$ cat config.mk
export PLATFORM = asap7
export DESIGN_NAME = shift_add_multiplier
export DESIGN_NICKNAME = d
export VERILOG_FILES = /design/src/rtl/shift_add_multiplier.sv
export SDC_FILE = /design/constraint.sdc
export NUM_CORES = 1
export LEC_CHECK = 0
export BUFFER_PORTS_ARGS = -buffer_cell BUFx2_ASAP7_75t_R
export CAP_MARGIN = 20
export CORE_ASPECT_RATIO = 1.4
export CORE_MARGIN = 2
export CORE_UTILIZATION = 51
export CORNER = BC
export CTS_CLUSTER_DIAMETER = 50
export DETAILED_ROUTE_END_ITERATION = 6
export GPL_ROUTABILITY_DRIVEN = 0
export GPL_TIMING_DRIVEN = 0
export MAX_ROUTING_LAYER = M5
export PLACE_DENSITY = 0.76
export SLEW_MARGIN = 40
export SYNTH_ARGS = -nofsm -noshare
export SYNTH_HDL_FRONTEND = slang
export SYNTH_SLANG_ARGS = --single-unit
$ cat constraint.sdc
# times in ps, capacitances in fF
create_clock -name clk -period 190 [get_ports clk]
set_clock_uncertainty 5 [all_clocks]
set_input_delay 57 -clock clk [delete_from_list [all_inputs] [get_ports clk]]
set_output_delay 57 -clock clk [all_outputs]
set_load 1 [all_outputs]
$ cat src/rtl/shift_add_multiplier.sv
// Sequential unsigned shift-and-add multiplier: one partial-product bit per clock,
// registered 2*WIDTH-bit product, start/busy/done handshake.
module shift_add_multiplier #(
    parameter int WIDTH = 4
) (
    input  logic                 clk,
    input  logic                 rst,
    input  logic                 start,
    input  logic [WIDTH-1:0]     A,
    input  logic [WIDTH-1:0]     B,
    output logic [2*WIDTH-1:0]   product,
    output logic                 busy,
    output logic                 done
);

    // state | meaning
    // IDLE  | waiting for start; operands not held
    // RUN   | WIDTH add/shift steps, one per clock
    // DONE  | one-cycle done pulse; product freshly updated
    typedef enum logic [1:0] {
        S_IDLE = 2'd0,
        S_RUN  = 2'd1,
        S_DONE = 2'd2
    } state_t;

    localparam int CW = $clog2(WIDTH + 1);

    state_t               state_q, state_d;
    logic [WIDTH-1:0]     mcand_q, mcand_d;
    logic [2*WIDTH-1:0]   acc_q, acc_d;
    logic [2*WIDTH-1:0]   product_q, product_d;
    logic [CW-1:0]        cnt_q, cnt_d;
    logic                 busy_q, busy_d;
    logic                 done_q, done_d;
    logic [WIDTH:0]       sum;

    always_ff @(posedge clk or posedge rst) begin
        if (rst) begin
            state_q   <= S_IDLE;
            mcand_q   <= '0;
            acc_q     <= '0;
            product_q <= '0;
            cnt_q     <= '0;
            busy_q    <= 1'b0;
            done_q    <= 1'b0;
        end else begin
            state_q   <= state_d;
            mcand_q   <= mcand_d;
            acc_q     <= acc_d;
            product_q <= product_d;
            cnt_q     <= cnt_d;
            busy_q    <= busy_d;
            done_q    <= done_d;
        end
    end

    always_comb begin
        state_d   = state_q;
        mcand_d   = mcand_q;
        acc_d     = acc_q;
        product_d = product_q;
        cnt_d     = cnt_q;
        busy_d    = busy_q;
        done_d    = 1'b0;
        // Carry out of the upper half is kept as bit WIDTH of the sum.
        sum = {1'b0, acc_q[2*WIDTH-1:WIDTH]} + (acc_q[0] ? {1'b0, mcand_q} : '0);

        case (state_q)
            // The DONE exit edge also samples start, so a held start yields a
            // result every WIDTH+1 cycles.
            S_IDLE, S_DONE: begin
                state_d = S_IDLE;
                busy_d  = 1'b0;
                if (start) begin
                    mcand_d = A;
                    acc_d   = {{WIDTH{1'b0}}, B};
                    cnt_d   = '0;
                    busy_d  = 1'b1;
                    state_d = S_RUN;
                end
            end
            S_RUN: begin
                acc_d = {sum, acc_q[WIDTH-1:1]};
                cnt_d = cnt_q + 1'b1;
                if (cnt_q == CW'(WIDTH - 1)) begin
                    product_d = {sum, acc_q[WIDTH-1:1]};
                    done_d    = 1'b1;
                    state_d   = S_DONE;
                end
            end
            default: begin
                state_d = S_IDLE;
                busy_d  = 1'b0;
            end
        endcase
    end

    assign product = product_q;
    assign busy    = busy_q;
    assign done    = done_q;

endmodule

==> metrics.cfg, run 1 <==
[outcome]
outcome = finished, violations left
violations = setup timing

[timing]
fmax_mhz = 4690
post-route-period-util = 1.12
hold_violations = 0
worstMarginPinSlew_ps = 161
rsz0062_at_grt = true
final-setup-viol-count = 4
slew_violations = 0
setup_ws_ps = -23.2
relSlewSlack = 0.495
final.min_clock_period_ps = 213
holdWs_ps = 23.6

[place]
place_hpwl_um = 268
dpl.cell_count = 226
dpl_cell_area_um2 = 23.8
placement.io_buffers = 20

[route]
routed_via_density = 5.53
drc = 0
num_vias = 1317
drt_wl_total_um = 346
drt-initial-drc-count = 30
dr.pass1.iters = 3
avgRoutedWirePerCell_um = 1.45
drt.antenna.violating_nets = 0

[yosys]
synthFlopType = DFFASRHQNx1
synth_seq_area_share = 0.519
yosysMostFrequentCell = DFFASRHQNx1
synth_area_um2 = 19.7
yosys.area.top_type = DFFASRHQNx1
netlist.area_leader.share = 0.519
synth.distinct_cells = 28
syn_inst = 128
synth_commonest_cells = DFFASRHQNx1 (27), INVx1 (21), NAND2x1 (12), OA21x2 (12), AO21x1 (10)
ys_seq_elements = 27
async_flop_share = 1.00
syn_avg_cell_area_um2 = 0.154
yosysWarnings = 1
synthTopCellsByArea = DFFASRHQNx1 (52%), OA21x2 (6.2%), NAND2x1 (5.3%)

[final_layout]
final_cells = 238
nets = 199
n_fill_cell = 204
final_area_um2 = 25.0
final_util = 0.687
drive_gt1_frac = 0.360
antenna_cells = 0
area_growth_pct = 26.7

[clocking]
clk_root_buffer_cell = BUFx2
clock_path_buffers = 2
cts_hold_buffers = 0
cts_resized = 0
clk_pin_slew_ps = 35
numClockSinks = 27
numCtsBuffers = 3
cts_tree = done
clk-insertion-delay-late_ps = 39
h-tree-depth = 1

[critical_path]
max_stage_delay_ps = 54
r2r_slack_ps = -23
cp-end-kind = flip-flop
timing.rr.start = mcand_q[0]$_DFFE_PP0P_
crit_slowest_cell = DFFASRHQNx1
cp_cell_sequence = OR3x2 > FAx1 > INVx1 > AO221x1 > OA21x2 > OA21x2 > OAI22x1
worstRegToRegCells = 7
worstPathArrival_ps = 232
crit_end = acc_q[7]$_DFFE_PP0P_
critical_path.max_fanout = 3
cp-startpoint = mcand_q[0]$_DFFE_PP0P_
crit_type = reg2reg
reg2reg_to = acc_q[7]$_DFFE_PP0P_
required_ps = 209
cp-start-kind = flip-flop
cpMostUsedCell = OA21x2

[min_path]
min_path_type = in2reg

[pwr]
power.total_uw = 1260
power_density_nw_per_um2 = 50600
leakagePower_uw = 0.0120
irDropWorstVdd_v = 0.0148

[global_route]
grt_max_degree = 28
grt_overflow_total = 0
grt_pass1_wl_um = 568
grt_pass1_vias = 1250
track_usage = 0.0532

[floorplanning]
start_util = 0.542
chipHeight_um = 11.4
die_x_um = 9.26
rows = 26
ios = 21
die_area_um2 = 105
core_area_um2 = 36.4

[job]
maxCapViolations = 0

[final cells by class]
| type | count | area [µm²] | share of cell area |
|---|---|---|---|
| Inverter | 23 | 1.09 | 0.0438 |
| Tie cell | 27 | 1.18 | 0.0473 |
| Buffer | 3 | 0.408 | 0.0163 |
| Tap cell | 52 | 1.52 | 0.0607 |
| Timing Repair Buffer | 29 | 2.30 | 0.0922 |
| Clock buffer | 4 | 0.452 | 0.0181 |
| Multi-Input combinational cell | 73 | 7.80 | 0.312 |
| Sequential cell | 27 | 10.2 | 0.410 |
[metrics by stage]
stage | setup slack, ps | setup TNS [ps]
2_1_floorplan | -16.7 | -48.0
3_3_place_gp | -21.3 | -101
3_5_place_dp | -22.7 | -114
4_1_cts | -23.4 | -79.4
5_1_grt | -25.5 | -86.5
6_report | -23.2 | -78.2
[cells by family (layout without fill, tap and decap cells)]
group,after synthesis,count (layout),synth area share
XOR/XNOR,5,5,0.0407
other,1,27,0.00222
adder cells (fa/ha/maj),1,1,0.0103
AND/OR/NAND/NOR,29,29,0.135
flip-flops,27,27,0.519
AO/OA/AOI/OAI,38,38,0.209
buffers and inverters,27,59,0.0835
[layout by cell type, fill, tap and decap left out]
cell and count:
NAND2x2 1, BUFx12f 1, OAI22x1 4, BUFx12 1, OR3x2 1, BUFx3 8, INVx4 2, FAx1 1
TIEHIx1 27, BUFx2 25, NOR2x1 2, AO21x1 10, AO22x1 1, OAI21x1 2, OR2x4 1, OA21x2 12
AND2x2 6, AOI21x1 2, OR2x2 2, XNOR2x2 3, NAND2x1 12, OR3x1 1, DFFASRHQNx1 27, OR4x2 1
BUFx6f 1, AO221x1 1, XOR2x2 2, AND3x1 2, INVx1 21, AO32x1 6
[worst max-delay path, delay by kind of cell (launching register included)]
| family | cells | cell delay, ps |
|---|---|---|
| AOI/OAI and AO/OA | 4 | 66 |
| adders and majority gates | 1 | 24 |
| buffers and inverters | 1 | 16 |
| and+or+nand+nor | 1 | 32 |
| DFF | 1 | 54 |
[flip-flops by register name (all words and copies together), names as in the netlist]
| register | count |
|---|---|
| state_q | 2 |
| done | 1 |
| product | 8 |
| mcand_q | 4 |
| cnt_q | 3 |
| acc_q | 8 |
| busy | 1 |
[where the power goes]
| part | internal [µW] | switching [µW] | total, µW |
|---|---|---|---|
| registers | 365 | 87.2 | 452 |
| logic | 377 | 311 | 688 |
| clock network | 57.5 | 65.5 | 123 |
| total | 800 | 464 | 1260 |
[per-layer routing]
| metal | routed length [µm] | global-route usage |
|---|---|---|
| M4 | 27 | 0.0174 |
| M2 | 121 | 0.0785 |
| M7 | 0 | - |
| M6 | 0 | - |
| M5 | 17 | 0.0177 |
| M3 | 179 | 0.0855 |
[worst min-delay path by stage]
| stage | from | to | slack, ps | cells after the start |
|---|---|---|---|---|
| finish | A[0] | mcand_q[0]$_DFFE_PP0P_ | 24 | 2 |
| global route | A[0] | mcand_q[0]$_DFFE_PP0P_ | 22 | 2 |
| CTS | A[0] | mcand_q[0]$_DFFE_PP0P_ | 24 | 2 |
| detailed placement | busy$_DFFE_PP0N_ | busy$_DFFE_PP0N_ | 34 | 1 |
| global placement | busy$_DFFE_PP0N_ | busy$_DFFE_PP0N_ | 33 | 1 |
| floorplan | busy$_DFFE_PP0N_ | busy$_DFFE_PP0N_ | 32 | 1 |
[repair_timing]
action                     in CTS  in global routing
pin swaps                       5                  5
setup buffers                   3                  6
setup endpoints to repair      10                  9
cloned                          0                  0
No activity file was read; power rests on OpenSTA's default activity.
==> inputs of run 2 (changes only) <==
- SKIP_CTS_REPAIR_TIMING: unset -> 1
==> metrics.cfg, run 2 (same netlist as run 1, synthesis figures left out) <==
[critical_path]
worstPathArrival_ps = 235  ; +3 ps
cp_cell_sequence = BUFx6f > OR3x2 > FAx1 > INVx1 > AO221x1 > OA21x2 > OA21x2 > OAI22x1
crit_type = reg2reg
cp-start-kind = flip-flop
path_delay_family = compound AO/OA/AOI/OAI gates
max_stage_delay_ps = 48  ; -6 ps
crit_slowest_cell = DFFASRHQNx1
critical_path_depth = 8  ; +1
cpMostUsedCell = OA21x2
worstRegToRegCells = 8  ; +1
cp_num_buf_inv = 2  ; +1
required_ps = 209  ; about the same
critical_path.max_fanout = 5  ; +2
cp-end-kind = flip-flop

[clocking]
clk_root_buffer_cell = BUFx2
cts_tree = done
clk_pin_slew_ps = 35  ; about the same
numCtsBuffers = 3  ; unchanged
clock_path_buffers = 2  ; unchanged
h-tree-depth = 1  ; unchanged
numClockSinks = 27  ; unchanged
clk-insertion-delay-late_ps = 39  ; about the same

[final_layout]
multi_input_comb_area_um2 = 7.80  ; unchanged
ff_latch_area_um2 = 10.2  ; unchanged
n_fill_cell = 202  ; -0.98%
final_cell_mix = DFFASRHQNx1 (27), TIEHIx1 (27), BUFx2 (25)
area_growth_pct = 26.5
antenna_cells = 0  ; unchanged
final_cells = 237  ; -0.42%
nets = 198  ; -0.50%
drive_gt1_frac = 0.357  ; -0.00346

[timing]
rsz0062_at_grt = true
post-route-period-util = 1.14  ; +0.0160
worstMarginPinSlew_ps = 161  ; -0.394 ps
final.min_clock_period_ps = 216  ; +3.03 ps
fmax_mhz = 4620  ; -1.4%
relSlewSlack = 0.497  ; +0.00123
slew_violations = 0  ; unchanged
setup_ws_ps = -26.2  ; -3.03 ps
final-setup-viol-count = 5  ; +1
hold_violations = 0  ; unchanged

[min_path]
min_path_type = in2reg
hold_path_depth = 2  ; unchanged

[place]
placement.io_buffers = 20  ; unchanged
dpl.cell_count = 226  ; unchanged
place_hpwl_um = 268  ; unchanged
pre_cts_ws_ps = -22.7  ; unchanged

[route]
routed_via_density = 5.56  ; +0.42%
avgRoutedWirePerCell_um = 1.45  ; -0.45%
drt.antenna.violating_nets = 0  ; unchanged
drt-initial-drc-count = 23  ; -23%
drt_wl_total_um = 343  ; -0.87%
dr.pass1.iters = 2  ; -1
num_vias = 1317  ; unchanged
drc = 0  ; unchanged

[global_route]
track_usage = 0.0522  ; -0.00104
grt_max_degree = 28  ; unchanged
grt_pass1_vias = 1233  ; -1.4%
grt_pass1_wl_um = 558  ; -1.8%
grt_overflow_total = 0  ; unchanged

[pwr]
irDropWorstVdd_v = 0.0160  ; +7.8%
leakagePower_uw = 0.0120  ; about the same
power_density_nw_per_um2 = 50600  ; +0.13%

[floorplanning]
rows = 26  ; unchanged
core_area_um2 = 36.4  ; unchanged
die_x_um = 9.26  ; unchanged
ios = 21  ; unchanged
chipHeight_um = 11.4  ; unchanged
die_area_um2 = 105  ; unchanged
start_util = 0.542  ; unchanged

[outcome]
outcome = finished, violations left
violations = setup timing

[job]
maxCapViolations = 0  ; unchanged

## run 2: changes by cell type in the layout (fill, tap and decap cells not counted), sizes merged
cell,delta
BUF,-1
## run 2: final timing paths
path | from | end | slack, ps
max | acc_q[0]$_DFFE_PP0P_ | acc_q[7]$_DFFE_PP0P_ | -26
max in group asynchronous | rst | mcand_q[1]$_DFFE_PP0P_ | 104
min in group asynchronous | rst | acc_q[4]$_DFFE_PP0P_ | 49
max reg2reg | acc_q[0]$_DFFE_PP0P_ | acc_q[7]$_DFFE_PP0P_ | -26
min | A[0] | mcand_q[0]$_DFFE_PP0P_ | 24
min reg2reg | busy$_DFFE_PP0N_ | busy$_DFFE_PP0N_ | 34
## run 2: layout make-up
cell class,count,share of cell area
multi-input combinational,73,0.312
timing repair buffer,27,0.0853
tap,52,0.0607
inverter,23,0.0438
clock buffer,4,0.0181
sequential,27,0.410
buffer,4,0.0222
tie,27,0.0473
## run 2: per-stage QoR
step | util | instance area, µm² | hold slack, ps | setup TNS (ps) | total power, µW
final | 0.686 | 25.0 | 23.8 | -90.0 | 1260
after CTS | 0.667 | 24.3 | 24.2 | -166 | 1230
after global placement | 0.655 | 23.8 | 33.2 | -101 | 1090
after global routing | 0.686 | 25.0 | 21.8 | -105 | 1310
after detailed placement | 0.655 | 23.8 | 34.2 | -114 | 1110
after floorplan | - | 20.9 | 32.1 | -48.0 | 1010
## run 2: power by group
part	switching (µW)	total [µW]	internal [µW]	leakage (µW)
Sequential	87.3	452	365	0.00315
Clock	66.1	124	57.6	0.000359
Combinational	311	688	377	0.00847
## run 2: metal layers
layer,up-vias,track usage,wire length [µm]
M2,749,0.0775,123
M7,-,-,0
M3,53,0.0828,175
M6,0,-,0
M4,12,0.0174,26
M5,0,0.0177,17
M1,503,-,-
